## src/rtl/mipi_csi_pkg.sv

```systemverilog
// Shared types, data-type constants, CRC constants and the CSI-2 header ECC for the packetizer.
package mipi_csi_pkg;

  localparam int unsigned BYTE_W = 8;
  localparam int unsigned WC_W   = 16;

  typedef enum logic [2:0] {
    ST_IDLE,
    ST_REQ,
    ST_HDR,
    ST_PAYLOAD,
    ST_CRC,
    ST_GAP
  } state_t;

  localparam logic [5:0] DT_FS       = 6'h00;
  localparam logic [5:0] DT_FE       = 6'h01;
  localparam logic [5:0] DT_LS       = 6'h02;
  localparam logic [5:0] DT_LE       = 6'h03;
  localparam logic [5:0] DT_RAW8     = 6'h2A;
  localparam logic [5:0] DT_RAW10    = 6'h2B;
  localparam logic [5:0] DT_YUV422_8 = 6'h1E;
  localparam logic [5:0] LONG_DT_MIN = 6'h10;

  localparam logic [15:0] CRC_INIT      = 16'hFFFF;
  localparam logic [15:0] CRC_POLY_REFL = 16'h8408;

  typedef struct packed {
    logic [1:0]      vc;
    logic [5:0]      dt;
    logic [WC_W-1:0] wc;
  } pkt_cmd_t;

  // Each parity bit is the XOR of the header bits selected by its row mask; d = {WC[15:8], WC[7:0], DI}
  function automatic logic [BYTE_W-1:0] csi_ecc(input logic [23:0] d);
    logic [BYTE_W-1:0] e;
    e    = '0;
    e[0] = ^(d & 24'hF12CB7);
    e[1] = ^(d & 24'hF2555B);
    e[2] = ^(d & 24'h749A6D);
    e[3] = ^(d & 24'hB8E38E);
    e[4] = ^(d & 24'hDF03F0);
    e[5] = ^(d & 24'hEFFC00);
    return e;
  endfunction

endpackage

```

## src/rtl/mipi_csi_packetizer_if.sv

```systemverilog
// Command, payload and serializer byte-interface signals of the CSI-2 packetizer.
interface mipi_csi_packetizer_if;
  logic        cmd_valid;
  logic        cmd_ready;
  logic [1:0]  cmd_vc;
  logic [5:0]  cmd_dt;
  logic [15:0] cmd_wc;
  logic        pl_valid;
  logic        pl_ready;
  logic [7:0]  pl_data;
  logic        hs_req;
  logic        re;
  logic [7:0]  data;
  logic        err_underflow;
  logic        busy;

  modport slave (
    input  cmd_valid, cmd_vc, cmd_dt, cmd_wc, pl_valid, pl_data, re,
    output cmd_ready, pl_ready, hs_req, data, err_underflow, busy
  );

  modport master (
    output cmd_valid, cmd_vc, cmd_dt, cmd_wc, pl_valid, pl_data, re,
    input  cmd_ready, pl_ready, hs_req, data, err_underflow, busy
  );
endinterface

```

## src/rtl/mipi_csi_crc16.sv

```systemverilog
// Byte-wide CSI-2 payload CRC-16 (reflected 0x1021, LSB first); only built when MIPI_CSI_CRC_EN is defined.
`ifdef MIPI_CSI_CRC_EN
module mipi_csi_crc16
  import mipi_csi_pkg::*;
(
  input  logic        i_clk,
  input  logic        i_reset,
  input  logic        i_clr,
  input  logic        i_en,
  input  logic [7:0]  i_byte,
  output logic [15:0] o_crc
);

  logic [15:0] r_crc;

  function automatic logic [15:0] crc_step(input logic [15:0] c, input logic [7:0] b);
    logic [15:0] x;
    x = c;
    for (int i = 0; i < 8; i++) begin
      x = (x[0] ^ b[i]) ? ((x >> 1) ^ CRC_POLY_REFL) : (x >> 1);
    end
    return x;
  endfunction

  always_ff @(posedge i_clk) begin
    if (i_reset || i_clr) r_crc <= CRC_INIT;
    else if (i_en)        r_crc <= crc_step(r_crc, i_byte);
  end

  assign o_crc = r_crc;

endmodule
`endif

```

## src/rtl/mipi_csi_packetizer.sv

```systemverilog
// CSI-2 short/long packet builder streaming header+ECC, payload and CRC footer one byte per clk_hs.
// MIPI_CSI_CRC_EN selects a computed CRC footer; otherwise the footer is sent as 0x0000.
module mipi_csi_packetizer
  import mipi_csi_pkg::*;
#(
  parameter int unsigned GAP_CYCLES = 4
)
(
  input  logic                  i_clk_hs,
  input  logic                  i_reset,
  mipi_csi_packetizer_if.slave  io_bus
);

  state_t       r_state, w_next;
  pkt_cmd_t     r_cmd;
  logic [7:0]   r_ecc, r_data, w_data_nxt, w_pl_byte;
  logic [1:0]   r_idx, w_idx_nxt;
  logic [15:0]  r_cnt, w_cnt_nxt, w_crc;
  logic         r_hs_req, w_hs_nxt, r_cmd_ready, r_err;
  logic         w_accept, w_consume, w_long, w_fetch_slot, w_fetch;

  assign w_accept     = r_cmd_ready & io_bus.cmd_valid;
  assign w_consume    = r_hs_req & io_bus.re;
  assign w_long       = (r_cmd.dt >= LONG_DT_MIN);
  assign w_fetch_slot = ((r_state == ST_HDR) && (r_idx == 2'd3) && w_long && (r_cmd.wc != 16'd0))
                      || ((r_state == ST_PAYLOAD) && (r_cnt > 16'd1));
  assign w_fetch      = w_consume & w_fetch_slot;
  // A missing payload byte is replaced by zero so the link never stalls
  assign w_pl_byte    = io_bus.pl_valid ? io_bus.pl_data : 8'h00;

`ifdef MIPI_CSI_CRC_EN
  mipi_csi_crc16 u_crc16 (
    .i_clk   (i_clk_hs),
    .i_reset (i_reset),
    .i_clr   (w_accept),
    .i_en    (w_fetch),
    .i_byte  (w_pl_byte),
    .o_crc   (w_crc)
  );
`else
  assign w_crc = 16'h0000;
`endif

  // State and datapath registers
  always_ff @(posedge i_clk_hs) begin
    if (i_reset) begin
      r_state     <= ST_IDLE;
      r_cmd       <= '0;
      r_ecc       <= 8'h00;
      r_data      <= 8'h00;
      r_idx       <= 2'd0;
      r_cnt       <= 16'd0;
      r_hs_req    <= 1'b0;
      r_cmd_ready <= 1'b0;
      r_err       <= 1'b0;
    end else begin
      r_state     <= w_next;
      r_data      <= w_data_nxt;
      r_idx       <= w_idx_nxt;
      r_cnt       <= w_cnt_nxt;
      r_hs_req    <= w_hs_nxt;
      r_cmd_ready <= (w_next == ST_IDLE);
      r_err       <= r_err | (w_fetch & ~io_bus.pl_valid);
      if (w_accept) begin
        r_cmd <= '{vc: io_bus.cmd_vc, dt: io_bus.cmd_dt, wc: io_bus.cmd_wc};
        r_ecc <= csi_ecc({io_bus.cmd_wc, io_bus.cmd_vc, io_bus.cmd_dt});
      end
    end
  end

  // Next state
  always_comb begin
    w_next = r_state;
    unique case (r_state)
      ST_IDLE:    if (w_accept) w_next = ST_REQ;
      ST_REQ:     if (w_consume) w_next = ST_HDR;
      ST_HDR: begin
        if (w_consume && (r_idx == 2'd3)) begin
          if (!w_long)                    w_next = ST_GAP;
          else if (r_cmd.wc != 16'd0)     w_next = ST_PAYLOAD;
          else                            w_next = ST_CRC;
        end
      end
      ST_PAYLOAD: if (w_consume && (r_cnt == 16'd1)) w_next = ST_CRC;
      ST_CRC:     if (w_consume && r_idx[0]) w_next = ST_GAP;
      ST_GAP:     if (!io_bus.re && (r_cnt == 16'(GAP_CYCLES - 1))) w_next = ST_IDLE;
      default:    w_next = ST_IDLE;
    endcase
  end

  // Next values of the byte lane, burst request and sequencing counters
  always_comb begin
    w_data_nxt = r_data;
    w_hs_nxt   = r_hs_req;
    w_cnt_nxt  = r_cnt;
    w_idx_nxt  = r_idx;
    unique case (r_state)
      ST_IDLE: begin
        if (w_accept) begin
          w_data_nxt = {io_bus.cmd_vc, io_bus.cmd_dt};
          w_hs_nxt   = 1'b1;
        end
      end
      ST_REQ: begin
        if (w_consume) begin
          w_data_nxt = r_cmd.wc[7:0];
          w_idx_nxt  = 2'd1;
        end
      end
      ST_HDR: begin
        if (w_consume) begin
          w_idx_nxt = r_idx + 2'd1;
          case (r_idx)
            2'd1:    w_data_nxt = r_cmd.wc[15:8];
            2'd2:    w_data_nxt = r_ecc;
            default: begin
              w_idx_nxt = 2'd0;
              w_cnt_nxt = r_cmd.wc;
              if (!w_long) begin
                w_hs_nxt  = 1'b0;
                w_cnt_nxt = 16'd0;
              end else if (r_cmd.wc != 16'd0) begin
                w_data_nxt = w_pl_byte;
              end else begin
                w_data_nxt = w_crc[7:0];
              end
            end
          endcase
        end
      end
      ST_PAYLOAD: begin
        if (w_consume) begin
          w_cnt_nxt = r_cnt - 16'd1;
          if (r_cnt == 16'd1) begin
            w_data_nxt = w_crc[7:0];
            w_idx_nxt  = 2'd0;
          end else begin
            w_data_nxt = w_pl_byte;
          end
        end
      end
      ST_CRC: begin
        if (w_consume) begin
          if (!r_idx[0]) begin
            w_data_nxt = w_crc[15:8];
            w_idx_nxt  = 2'd1;
          end else begin
            w_hs_nxt  = 1'b0;
            w_cnt_nxt = 16'd0;
          end
        end
      end
      ST_GAP:  w_cnt_nxt = io_bus.re ? 16'd0 : r_cnt + 16'd1;
      default: w_cnt_nxt = 16'd0;
    endcase
  end

  assign io_bus.cmd_ready     = r_cmd_ready;
  assign io_bus.pl_ready      = w_fetch & io_bus.pl_valid;
  assign io_bus.hs_req        = r_hs_req;
  assign io_bus.data          = r_data;
  assign io_bus.err_underflow = r_err;
  assign io_bus.busy          = (r_state != ST_IDLE);

endmodule

```

## src/flat_wrapper.sv

```systemverilog
// flat-port wrapper written by rule: the top's interface ports become plain ports
module mipi_csi_packetizer_flat import mipi_csi_pkg::*;
#(
  parameter int unsigned GAP_CYCLES = 4
)
  (i_clk_hs, i_reset, io_bus_cmd_valid, io_bus_cmd_vc, io_bus_cmd_dt, io_bus_cmd_wc, io_bus_pl_valid, io_bus_pl_data, io_bus_re, io_bus_cmd_ready, io_bus_pl_ready, io_bus_hs_req, io_bus_data, io_bus_err_underflow, io_bus_busy);
  mipi_csi_packetizer_if io_bus_i ();
  input  logic i_clk_hs;
  input  logic i_reset;
  input wire logic [$bits(io_bus_i.cmd_valid)-1:0] io_bus_cmd_valid;
  input wire logic [$bits(io_bus_i.cmd_vc)-1:0] io_bus_cmd_vc;
  input wire logic [$bits(io_bus_i.cmd_dt)-1:0] io_bus_cmd_dt;
  input wire logic [$bits(io_bus_i.cmd_wc)-1:0] io_bus_cmd_wc;
  input wire logic [$bits(io_bus_i.pl_valid)-1:0] io_bus_pl_valid;
  input wire logic [$bits(io_bus_i.pl_data)-1:0] io_bus_pl_data;
  input wire logic [$bits(io_bus_i.re)-1:0] io_bus_re;
  output wire logic [$bits(io_bus_i.cmd_ready)-1:0] io_bus_cmd_ready;
  output wire logic [$bits(io_bus_i.pl_ready)-1:0] io_bus_pl_ready;
  output wire logic [$bits(io_bus_i.hs_req)-1:0] io_bus_hs_req;
  output wire logic [$bits(io_bus_i.data)-1:0] io_bus_data;
  output wire logic [$bits(io_bus_i.err_underflow)-1:0] io_bus_err_underflow;
  output wire logic [$bits(io_bus_i.busy)-1:0] io_bus_busy;
  assign io_bus_i.cmd_valid = io_bus_cmd_valid;
  assign io_bus_i.cmd_vc = io_bus_cmd_vc;
  assign io_bus_i.cmd_dt = io_bus_cmd_dt;
  assign io_bus_i.cmd_wc = io_bus_cmd_wc;
  assign io_bus_i.pl_valid = io_bus_pl_valid;
  assign io_bus_i.pl_data = io_bus_pl_data;
  assign io_bus_i.re = io_bus_re;
  assign io_bus_cmd_ready = io_bus_i.cmd_ready;
  assign io_bus_pl_ready = io_bus_i.pl_ready;
  assign io_bus_hs_req = io_bus_i.hs_req;
  assign io_bus_data = io_bus_i.data;
  assign io_bus_err_underflow = io_bus_i.err_underflow;
  assign io_bus_busy = io_bus_i.busy;
  mipi_csi_packetizer #(.GAP_CYCLES(GAP_CYCLES)) u_core (.i_clk_hs(i_clk_hs), .i_reset(i_reset), .io_bus(io_bus_i));
endmodule
```

## config.mk

```make
export PLATFORM = asap7
export DESIGN_NAME = mipi_csi_packetizer_flat
export DESIGN_NICKNAME = d
export VERILOG_FILES = /design/src/rtl/mipi_csi_pkg.sv /design/src/rtl/mipi_csi_packetizer_if.sv /design/src/rtl/mipi_csi_crc16.sv /design/src/rtl/mipi_csi_packetizer.sv /design/src/flat_wrapper.sv
export SDC_FILE = /design/constraint.sdc
export NUM_CORES = 1
export LEC_CHECK = 0
export ABC_AREA = 1
export BUFFER_PORTS_ARGS = -buffer_cell BUFx2_ASAP7_75t_R
export CELL_PAD_IN_SITES_DETAIL_PLACEMENT = 0
export CELL_PAD_IN_SITES_GLOBAL_PLACEMENT = 2
export CORE_ASPECT_RATIO = 0.6
export CORE_MARGIN = 0.75
export CORE_UTILIZATION = 40
export CORNER = TC
export CTS_CLUSTER_DIAMETER = 50
export DETAILED_ROUTE_END_ITERATION = 6
export GPL_ROUTABILITY_DRIVEN = 1
export PLACE_DENSITY = 0.86
export SYNTH_ARGS = -nofsm -noshare
export SYNTH_HDL_FRONTEND = slang
export SYNTH_SLANG_ARGS = --single-unit
export TNS_END_PERCENT = 30
```

## constraint.sdc

```tcl
# times in ps, capacitances in fF
create_clock -name i_clk_hs -period 437 [get_ports i_clk_hs]
set_input_delay 65.55 -clock i_clk_hs [delete_from_list [all_inputs] [get_ports i_clk_hs]]
set_output_delay 65.55 -clock i_clk_hs [all_outputs]
set_load 3 [all_outputs]
```

# Yosys cells after proc, flatten, opt, wreduce, memory -nomap -nowiden
# Index checks and enable logic that the tools add are counted.
# W data, S select, Z words.
# classes
addsub	3
order_cmp	2
eq_ne	21
muxes	44
bitwise	8
n_reduce_logical	30
# op_table
cell	count
$reduce_xor A24 Y1	6
$mux W16	7
$mux W8	10
$pmux W16 S5	1
$pmux W8 S5	1
$mux W3	8
$pmux W3 S6	1
$add A16 B1 Y16 const B	1
$eq A16 B1 Y1 const B	1
$eq A16 B2 Y1 const B	1
$gt A16 B1 Y1 const B	1
$pmux W8 S2	1
$reduce_bool A16 Y1	1
$sub A16 B1 Y16 const B	1
$mux W2	7
$reduce_and A7 Y1	2
$ne A2 B1 Y1 const B	6
$reduce_and A6 Y1	2
$logic_and A1 B1 Y1	8
$ne A2 B2 Y1 const B	4
$pmux W2 S4	1
$reduce_and A8 Y1	1
$eq A3 B2 Y1 const B	2
$eq A3 B3 Y1 const B	2
18 further kinds	32
# word_totals
ff_bits	60
in_bits	37

# Depth between registers and ports, before layout
# Gate-level depths: netlist of the first run.
# depth
ltp_word	8
mapped_depth	11

# Worst setup path after synthesis of the first run
# No wires, ideal clock.
# synth_path
path_kind	register -> output
start	reg u_core.r_state[1]
end	out io_bus_pl_ready
arrival_time_ps	254.0
required_ps	371.4
path_slack_ps	117.4
path_stages_with_launch	8
path_buffers	1
path_cell_list	DFFHQNx1 > INVx1 > AND3x1 > BUFx2 > AND3x1 > OAI21x1 > OAI21x1 > AND3x1
# synth_between
elab_chain_cells	7
elab_cells_between_ends	9
cone_classes	eq/ne: 2; bitwise: 2; reduce/logical: 5
# synth_lines
item	line	source
start, declared	mipi_csi_packetizer.sv:14	state_t r_state, w_next;
start signal, assigned	mipi_csi_packetizer.sv:57	r_state <= w_next;
$eq A3 B2 Y1	mipi_csi_packetizer.sv:25	assign w_fetch_slot = ((r_state == ST_HDR) && (r_idx == 2'd3) && w_long && (r_cmd.wc != 16'd0))
$logic_and A1 B1 Y1 (3 in a row)	mipi_csi_packetizer.sv:25	
$logic_or A1 B1 Y1 (*)	mipi_csi_packetizer.sv:26	|| ((r_state == ST_PAYLOAD) && (r_cnt > 16'd1));
$and A1 B1 Y1 (*)	mipi_csi_packetizer.sv:27	assign w_fetch = w_consume & w_fetch_slot;
$and A1 B1 Y1 (*)	mipi_csi_packetizer.sv:159	assign io_bus.pl_ready = w_fetch & io_bus.pl_valid;
end, declared	flat_wrapper.sv:18	output wire logic [$bits(io_bus_i.pl_ready)-1:0] io_bus_pl_ready;
# Every way passes the cells marked *; elsewhere a longest branch is shown, timed or not.

# Final worst setup path of the first run
# layout_path
start	reg u_core.r_cnt[3]
end	out io_bus_pl_ready
# layout_between
elab_chain_cells	5
# layout_lines
item	line	source
start, declared	mipi_csi_packetizer.sv:18	logic [15:0] r_cnt, w_cnt_nxt, w_crc;
start signal, assigned	mipi_csi_packetizer.sv:60	r_cnt <= w_cnt_nxt;
$gt A16 B1 Y1	mipi_csi_packetizer.sv:26	
$logic_and A1 B1 Y1	mipi_csi_packetizer.sv:26	
$logic_or A1 B1 Y1	mipi_csi_packetizer.sv:26	
$and A1 B1 Y1	mipi_csi_packetizer.sv:27	
$and A1 B1 Y1	mipi_csi_packetizer.sv:159	
# Every way passes these cells.

==> flow_summary.toml, run 1 <==
[status]
status = "finished, final reports clean"

[logic_synthesis]
syn_area_per_cell_um2 = 0.117
synth.largest_area_cell = "DFFHQNx1"
synth_area_um2 = 69.6
synth_area_leaders = "DFFHQNx1 (23%), XOR2x2 (13%), NAND2x1 (7.4%)"
yosys_warnings = 1
yosys-top-cells-count = "INVx1 (71), NAND2x1 (59), DFFHQNx1 (56), XOR2x2 (56), OA21x2 (50)"
yosysTopAreaCellShare_pct = 23.4
ys_seq_elements = 56
syn_inst = 594
synth-seq-area-share_pct = 23.4
async_flop_share_pct = 0
synth_most_common_cell = "INVx1"
synthesis.nets = 631
ys_types = 36
synthFlopType = "DFFHQNx1"

[power_and_ir_drop]
swShare_pct = 34.9
powerDensity_nw_per_um2 = 6420
share_comb_of_total_power_pct = 40.8
peakVddDrop_mv = 1.75
p_seq_share_pct = 37.5
p_leak_nw = 69.2
netSwitchingPower_mw = 0.170
pwr-share-clk_pct = 21.7
total_power_mw = 0.487
internal_power_mw = 0.317

[timing]
whs_ps = 23.9
maxSlewViolCount = 0
finalCriticalPeriod_ps = 412
finalSetupViolCount = 0
max_freq_mhz = 2430
fin_tns_setup_ps = 0
hold_viol = 0
clock_skew_ps = 6.92
min_period_over_period_pct = 94.3
fin_ws_ps = 24.9
worst_pin_slew_ps = 174
rsz0062_at_grt = "no"
relSlewSlack_pct = 45.7

[clock_tree]
cts_made_buffers = 5
cts.sinks = 56
ctsRootBufferMaster = "BUFx4"
cts_tree = "done"
htreeDepth = 2
clock_latency_ps = 65
clk_pin_slew_ps = 38
clockBufferDepth = 2
ctsResizeCount = 0

[grt]
grt_pass1_wl_mm = 2.50
grt.busiest_layer = "M2"
grt_use_total_pct = 9.33
grt_max_degree = 35
grt.m3_usage_pct = 15.2
grtUsagem4_pct = 2.93
overflow = 0
grtUsagem2_pct = 26.2
grt_pass1_vias = 4774

[layout]
stdcell_count = 712
diodes = 0
nNetsFinal = 674
final_util_pct = 44.6
nFillCells = 843
areaGrowthSynthToFinish_pct = 8.85
fin_area_um2 = 75.8
drive_above_1_share_pct = 35.1

[detailed_routing]
wire_per_inst_um = 2.32
dr.pass1.iters = 4
drc_errors = 0
via_count = 5287
first_iter_violations = 71
wl_m3_um = 655
via_per_inst = 7.43
wl_m4_um = 154
wl_m2_um = 813
routed_wirelength_mm = 1.65
drtAntennaViolNets = 0

[setup_path]
critPathRequiredTime_ps = 371
arrival_ps = 347
path_max_fanout = 6
crit_type = "reg -> out"
start_kind = "flop"
cp-end-kind = "output port"

[floorplan]
die_w_um = 18.5
core_um2 = 170
design.portCount = 50
die_h_um = 11.7
dieArea_um2 = 217
num_rows = 37
initial_utilization_pct = 41.0

[placed_design]
port_buffers = 49
dp_worst_setup_slack_ps = 85.9
placed_cells = 701
dp_hpwl_mm = 1.32
placed_cell_area_um2 = 74.2
gp_congestion = 0.564

[min_path]
min_path_type = "in -> reg"

[flow_run]
cap_violations = 0
## cell type report
cell class / count / area [um2] / area share [%]
multi-input combinational: 440 / 48.0 / 63.3
sequential: 56 / 16.3 / 21.5
timing repair buffer: 58 / 4.36 / 5.75
inverter: 76 / 3.54 / 4.67
tap: 74 / 2.16 / 2.85
clock buffer: 6 / 0.948 / 1.25
clock inverter: 2 / 0.452 / 0.596
## registers in the layout (all words and copies together), names as in the netlist
name                         cells
u_core.io_bus.data               8
u_core.r_ecc                     6
u_core.r_cmd                    18
u_core.r_state                   3
u_core.io_bus.hs_req             1
u_core.io_bus.err_underflow      1
u_core.io_bus.cmd_ready          1
u_core.r_cnt                    16
u_core.r_idx                     2
## path summary, 6_finish.rpt
kind	from	to	slack (ps)	cells after the start
max	u_core.r_cnt[3]$_SDFFE_PP0P_	io_bus_pl_ready	25	7
min	io_bus_cmd_wc[8]	u_core.r_cmd[8]$_SDFFE_PP0P_	24	2
max reg2reg	u_core.r_state[2]$_SDFF_PP0_	u_core.r_cnt[13]$_SDFFE_PP0P_	77	9
min reg2reg	u_core.io_bus.err_underflow$_SDFF_PP0_	u_core.io_bus.err_underflow$_SDFF_PP0_	53	1
## power groups by stage
stage | Clock [mW] | Combinational, mW | Sequential (mW)
finish | 0.106 | 0.199 | 0.183
global route | 0.110 | 0.207 | 0.183
CTS | 0.107 | 0.199 | 0.183
detailed placement | 0 | 0.198 | 0.189
global placement | 0 | 0.198 | 0.189
floorplan | 0 | 0.167 | 0.187
## worst max-delay path, cell delays in order, from the launching register on
cell and delay (ps):
DFFHQNx1 82, NAND2x1 43, NOR2x2 34, NAND2x2 28, NOR2x1 21, OAI21x1 22
AND3x1 28, BUFx2 24
## cell families after synthesis
kind of cell    count (synthesis)  synth area share (%)
compound gates                184                  28.9
xor+xnor                       60                  13.8
buf+inv                        98                  7.60
flops                          56                  23.4
simple gates                  196                  26.3
## timing repair
item	in CTS	in global routing
setup buffers	0	3
hold buffers	0	0
setup endpoints to repair	0	1
## per-layer routing
layer  vias up  part of all wire (%)
M7           -                     0
M6           0                     0
M5           0                   1.7
M4          37                   9.3
M3         289                    40
M2        2906                    49
M1        2055                     -
## cells in the final DEF, fill, tap and decap left out, drive strengths merged
master and instances:
AND2 26, AND3 31, AND4 11, AO21 46
AO22 2, AO221 3, AO32 1, AOI21 40
AOI211 2, AOI22 2, AOI221 4, BUF 64
CKINVDC 1, DFFHQN 56, INV 77, NAND2 63
NAND3 4, NOR2 47, NOR3 2, OA21 50
OA211 5, OA22 2, OAI21 26, OAI22 1
OR2 1, OR3 9, OR4 2, XNOR2 4
XOR2 56
Note: power is estimated with default switching activity, not from simulation.
==> run 2: changes to the inputs <==
- BUFFER_PORTS_ARGS: -buffer_cell BUFx2_ASAP7_75t_R -> default
- CELL_PAD_IN_SITES_DETAIL_PLACEMENT: 0 -> 1
- CELL_PAD_IN_SITES_GLOBAL_PLACEMENT: 2 -> 1
- DONT_BUFFER_PORTS: default -> 1
- PLACE_DENSITY: 0.86 -> 0.7
- clock period: 437 -> 420 ps (I/O delays scaled with it)
==> run 2 against run 1 <==
Cell count is 6.9% lower. Highest routed layer unchanged. Via count down 3.8%. Combinational power decreased by 3%. Total power shrank 4.7%. Critical endpoint unchanged. Critical path type unchanged. Sequential power rose by 4%.
==> flow_summary.toml, run 2 (synthesis results as in run 1) <==
[status]
status = "finished, final reports clean"

[setup_path]
crit_chain = "INVx1, AND3x1, OAI21x1, OAI21x1, AND3x1"
slowest_stage = "DFFHQNx2"
reg2reg_depth = 9
cp-end-kind = "output port"
critPathMaxStageDelay_ps = 81
arrival_ps = 345
r2r_setup_slack_ps = 68
r2r-end = "u_core.r_cnt[4]$_SDFFE_PP0P_"
critPathBufInv = 1
start_kind = "flop"
critical_path.top_delay_family = "simple AND/OR/NAND/NOR gates"
path_max_fanout = 9
critPathRequiredTime_ps = 357
crit_type = "reg -> out"
rr_startpoint = "u_core.r_state[2]$_SDFF_PP0_"

[layout]
drive_above_1_share_pct = 30.1
layout_commonest_cell = "INVx1"
fin_area_um2 = 71.7
nNetsFinal = 626
top_register = "u_core.r_cmd"
stdcell_count = 663
largest_register_ffs = 18
areaGrowthSynthToFinish_pct = 2.89
nFillCells = 1083
diodes = 0
layout_common_cells = "INVx1 (71), NAND2x1 (59), XOR2x2 (56), DFFHQNx1 (54), OA21x2 (50)"

[detailed_routing]
wire_per_inst_um = 2.66
via_count = 5084
wl_m4_um = 194
wl_m2_um = 849
dr.pass1.iters = 5
wl_m3_um = 681
routed_wirelength_mm = 1.76
first_iter_violations = 109
via_per_inst = 7.67
drc_errors = 0
drtAntennaViolNets = 0

[flow_run]
cap_violations = 0

[clock_tree]
ctsRootBufferMaster = "BUFx4"
clk_pin_slew_ps = 33
clockBufferDepth = 2
htreeDepth = 2
clock_latency_ps = 62
cts_tree = "done"
cts_made_buffers = 5
cts.sinks = 56

[placed_design]
placed_cell_area_um2 = 70.6
gp_congestion = 0.565
placed_cells = 652
dp_hpwl_mm = 1.44
port_buffers = 0
dp_worst_setup_slack_ps = 72.9

[grt]
grt_pass1_vias = 4714
overflow = 0
grt_pass1_wl_mm = 2.64
grt_max_degree = 26
grt_use_total_pct = 9.90

[floorplan]
num_rows = 37
design.portCount = 50
die_w_um = 18.5
core_um2 = 170
initial_utilization_pct = 41.0
dieArea_um2 = 217
die_h_um = 11.7

[timing]
worst_pin_slew_ps = 179
maxSlewViolCount = 0
rsz0062_at_grt = "no"
fin_ws_ps = 12.5
fin_tns_setup_ps = 0
clock_skew_ps = 4.65
finalCriticalPeriod_ps = 408
min_period_over_period_pct = 97.0
finalSetupViolCount = 0
relSlewSlack_pct = 44.0
max_freq_mhz = 2450
hold_viol = 0

[power_and_ir_drop]
total_power_mw = 0.464
powerDensity_nw_per_um2 = 6470
p_leak_nw = 64.7
peakVddDrop_mv = 1.68

[min_path]
min_path_type = "in -> reg"
holdPathStages = 1
hp-start = "io_bus_cmd_wc[6]"
min_to = "u_core.r_cmd[6]$_SDFFE_PP0P_"
run 2: what timing repair did:
item,CTS,global route
resized for setup,0,2
hold endpoints to repair,8,1
setup buffers,0,2
hold buffers,1,1
setup endpoints to repair,0,1
run 2: report_power, final:
group          internal (mW)  leakage, nW  total, mW  switching, mW
combinational         0.0929         51.3      0.193         0.0995
sequential             0.180         12.6      0.190         0.0106
clock                 0.0278        0.861     0.0810         0.0532
total                  0.300         64.7      0.464          0.163
run 2: how the worst max path moves through the flow:
stage	end	slack (ps)	cells after the start	from
6_report	io_bus_pl_ready	12	5	u_core.r_state[0]$_SDFF_PP0_
5_1_grt	io_bus_pl_ready	2	6	u_core.r_cnt[4]$_SDFFE_PP0P_
4_1_cts	io_bus_pl_ready	9	6	u_core.r_cnt[3]$_SDFFE_PP0P_
3_5_place_dp	u_core.r_cnt[13]$_SDFFE_PP0P_	73	9	u_core.r_state[2]$_SDFF_PP0_
3_3_place_gp	u_core.r_cnt[4]$_SDFFE_PP0P_	80	9	u_core.r_state[2]$_SDFF_PP0_
2_1_floorplan	io_bus_pl_ready	103	7	u_core.r_state[1]$_SDFF_PP0_
run 2: routing by layer:
layer	global-route usage, %	part of all wire [%]	vias up
M3	16.2	39	281
M2	27.3	48	2806
M7	0	0	-
M4	3.53	11	39
M1	-	-	1958
M5	1.48	2.2	0
M6	0	0	0
run 2: metrics by stage:
stage	utilization, %	hold WS, ps
after detailed placement	41.5	53.2
final	42.2	2.79
after CTS	42.0	2.31
after floorplan	-	52.0
after global routing	42.2	0.173
after global placement	41.5	53.0
run 2: cell type report:
type,count,area [um2],area share (%)
Timing Repair Buffer,10,0.846,1.18
Clock inverter,1,0.102,0.142
Multi-Input combinational cell,440,48.0,67.0
Tap cell,74,2.16,3.01
Sequential cell,56,16.4,22.8
Inverter,76,3.54,4.94
Clock buffer,6,0.627,0.875
==> run 3: changes to the inputs <==
- RECOVER_POWER: default -> 25
- SKIP_CTS_REPAIR_TIMING: default -> 1
==> run 3 against run 2 <==
Clock-buffer cell count unchanged. Combinational power about the same. Fmax increased by 0.38%. Sequential share of layout area unchanged. Largest power group unchanged. Clock skew decreased by 0.053 ps. Non-clock buffer count increased by 1. Global-route usage about the same. Sequential cell count unchanged. Hold slack got worse by 0.13 ps.
==> flow_summary.toml, run 3 (synthesis results as in run 1) <==
[status]
status = "finished, final reports clean"

[floorplan]
die_h_um = 11.7
initial_utilization_pct = 41.0
dieArea_um2 = 217
die_w_um = 18.5
num_rows = 37
design.portCount = 50
core_um2 = 170

[clock_tree]
clk_pin_slew_ps = 33
cts_made_buffers = 5
htreeDepth = 2
clockBufferDepth = 2
ctsRootBufferMaster = "BUFx4"
cts_tree = "done"
cts.sinks = 56
clock_latency_ps = 62

[timing]
clock_skew_ps = 4.60
worst_pin_slew_ps = 181
fin_tns_setup_ps = 0
max_freq_mhz = 2460
relSlewSlack_pct = 43.4
finalSetupViolCount = 0
rsz0062_at_grt = "no"
finalCriticalPeriod_ps = 406
min_period_over_period_pct = 96.7
maxSlewViolCount = 0
hold_viol = 0

[grt]
grt_use_total_pct = 9.86
overflow = 0
grt_max_degree = 26
grt_pass1_vias = 4699
grt_pass1_wl_mm = 2.63

[detailed_routing]
wire_per_inst_um = 2.68
via_per_inst = 7.77
dr.pass1.iters = 6
via_count = 5162
first_iter_violations = 108
drc_errors = 0
routed_wirelength_mm = 1.78
drtAntennaViolNets = 0

[layout]
diodes = 0
final_util_pct = 42.2
areaGrowthSynthToFinish_pct = 2.89
layout_commonest_cell = "INVx1"
largest_register_ffs = 18
top_register = "u_core.r_cmd"
drive_above_1_share_pct = 30.0
nNetsFinal = 627
layout_common_cells = "INVx1 (71), NAND2x1 (60), XOR2x2 (56), DFFHQNx1 (54), OA21x2 (50)"
nFillCells = 1084

[setup_path]
critPathBufInv = 0
arrival_ps = 343
path_max_fanout = 9
reg2reg_depth = 9
r2r-end = "u_core.r_cnt[4]$_SDFFE_PP0P_"
critPathRequiredTime_ps = 357
critPathMaxStageDelay_ps = 88
start_kind = "flop"
cp-end-kind = "output port"
critical_path.top_delay_family = "simple AND/OR/NAND/NOR gates"
slowest_stage = "DFFHQNx1"
rr_startpoint = "u_core.r_state[2]$_SDFF_PP0_"
crit_chain = "NAND2x1, NOR2x1, NAND2x1, OAI21x1, OAI21x1, AND3x1"
crit_type = "reg -> out"
r2r_setup_slack_ps = 51

[flow_run]
cap_violations = 0

[min_path]
min_path_type = "in -> reg"
min_to = "u_core.r_cmd[3]$_SDFFE_PP0P_"
hp-start = "io_bus_cmd_wc[3]"
holdPathStages = 1

[power_and_ir_drop]
swShare_pct = 35.2
powerDensity_nw_per_um2 = 6470
netSwitchingPower_mw = 0.164
internal_power_mw = 0.300
share_comb_of_total_power_pct = 41.6
p_leak_nw = 64.6
pwr-share-clk_pct = 17.5
p_seq_share_pct = 41.0
peakVddDrop_mv = 1.68

[placed_design]
port_buffers = 0
dp_hpwl_mm = 1.44
gp_congestion = 0.565
==> run 3: cell count changes in the layout (fill, tap and decap cells not counted), sizes merged <==
cell | previous run | this run
BUF | 16 | 17
==> run 3: worst max-delay path by stage <==
stage / start / endpoint / slack [ps] / depth (start not counted)
after floorplan: u_core.r_state[1]$_SDFF_PP0_ / io_bus_pl_ready / 103 / 7
after global placement: u_core.r_state[2]$_SDFF_PP0_ / u_core.r_cnt[4]$_SDFFE_PP0P_ / 80 / 9
after detailed placement: u_core.r_state[2]$_SDFF_PP0_ / u_core.r_cnt[13]$_SDFFE_PP0P_ / 73 / 9
after CTS: u_core.r_cnt[3]$_SDFFE_PP0P_ / io_bus_pl_ready / 9 / 6
after global routing: u_core.r_cnt[4]$_SDFFE_PP0P_ / io_bus_pl_ready / 2 / 6
final: u_core.r_cnt[4]$_SDFFE_PP0P_ / io_bus_pl_ready / 14 / 6
==> run 3: layout make-up <==
| class | instances | area, um2 | area share (%) |
|---|---|---|---|
| multi-input cells | 440 | 48.0 | 66.9 |
| repair buffers | 11 | 0.904 | 1.26 |
| well taps | 74 | 2.16 | 3.01 |
| inverters | 76 | 3.54 | 4.94 |
| flip-flops and latches | 56 | 16.4 | 22.8 |
| clock inverters | 1 | 0.102 | 0.142 |
| clock buffers | 6 | 0.627 | 0.875 |
==> run 3: power groups by stage <==
stage	combinational (mW)	clock (mW)	sequential (mW)
final	0.193	0.0810	0.190
after global routing	0.201	0.0854	0.191
after CTS	0.192	0.0810	0.190
after detailed placement	0.191	0	0.197
after global placement	0.190	0	0.197
after floorplan	0.174	0	0.195
==> run 3: metrics by stage <==
stage                     instance area [um2]  setup slack [ps]  hold WS (ps)  total power, mW  instances
after floorplan                          69.6               103          52.0            0.369        594
after global placement                   70.6              80.2          53.0            0.387        652
after detailed placement                 70.6              72.9          53.2            0.388        652
after CTS                                71.3              9.11         -8.50            0.463        659
after global routing                     71.7              1.92         0.173            0.477        664
final                                    71.7              14.0          2.66            0.464        664
==> run 3: routing by layer <==
layer  share of wire [%]  track usage [%]  wire, um
M5                   2.1             1.50        37
M6                     0                0         0
M3                    39             15.9       697
M2                    48             27.4       856
M7                     0                0         0
M4                    11             3.38       189
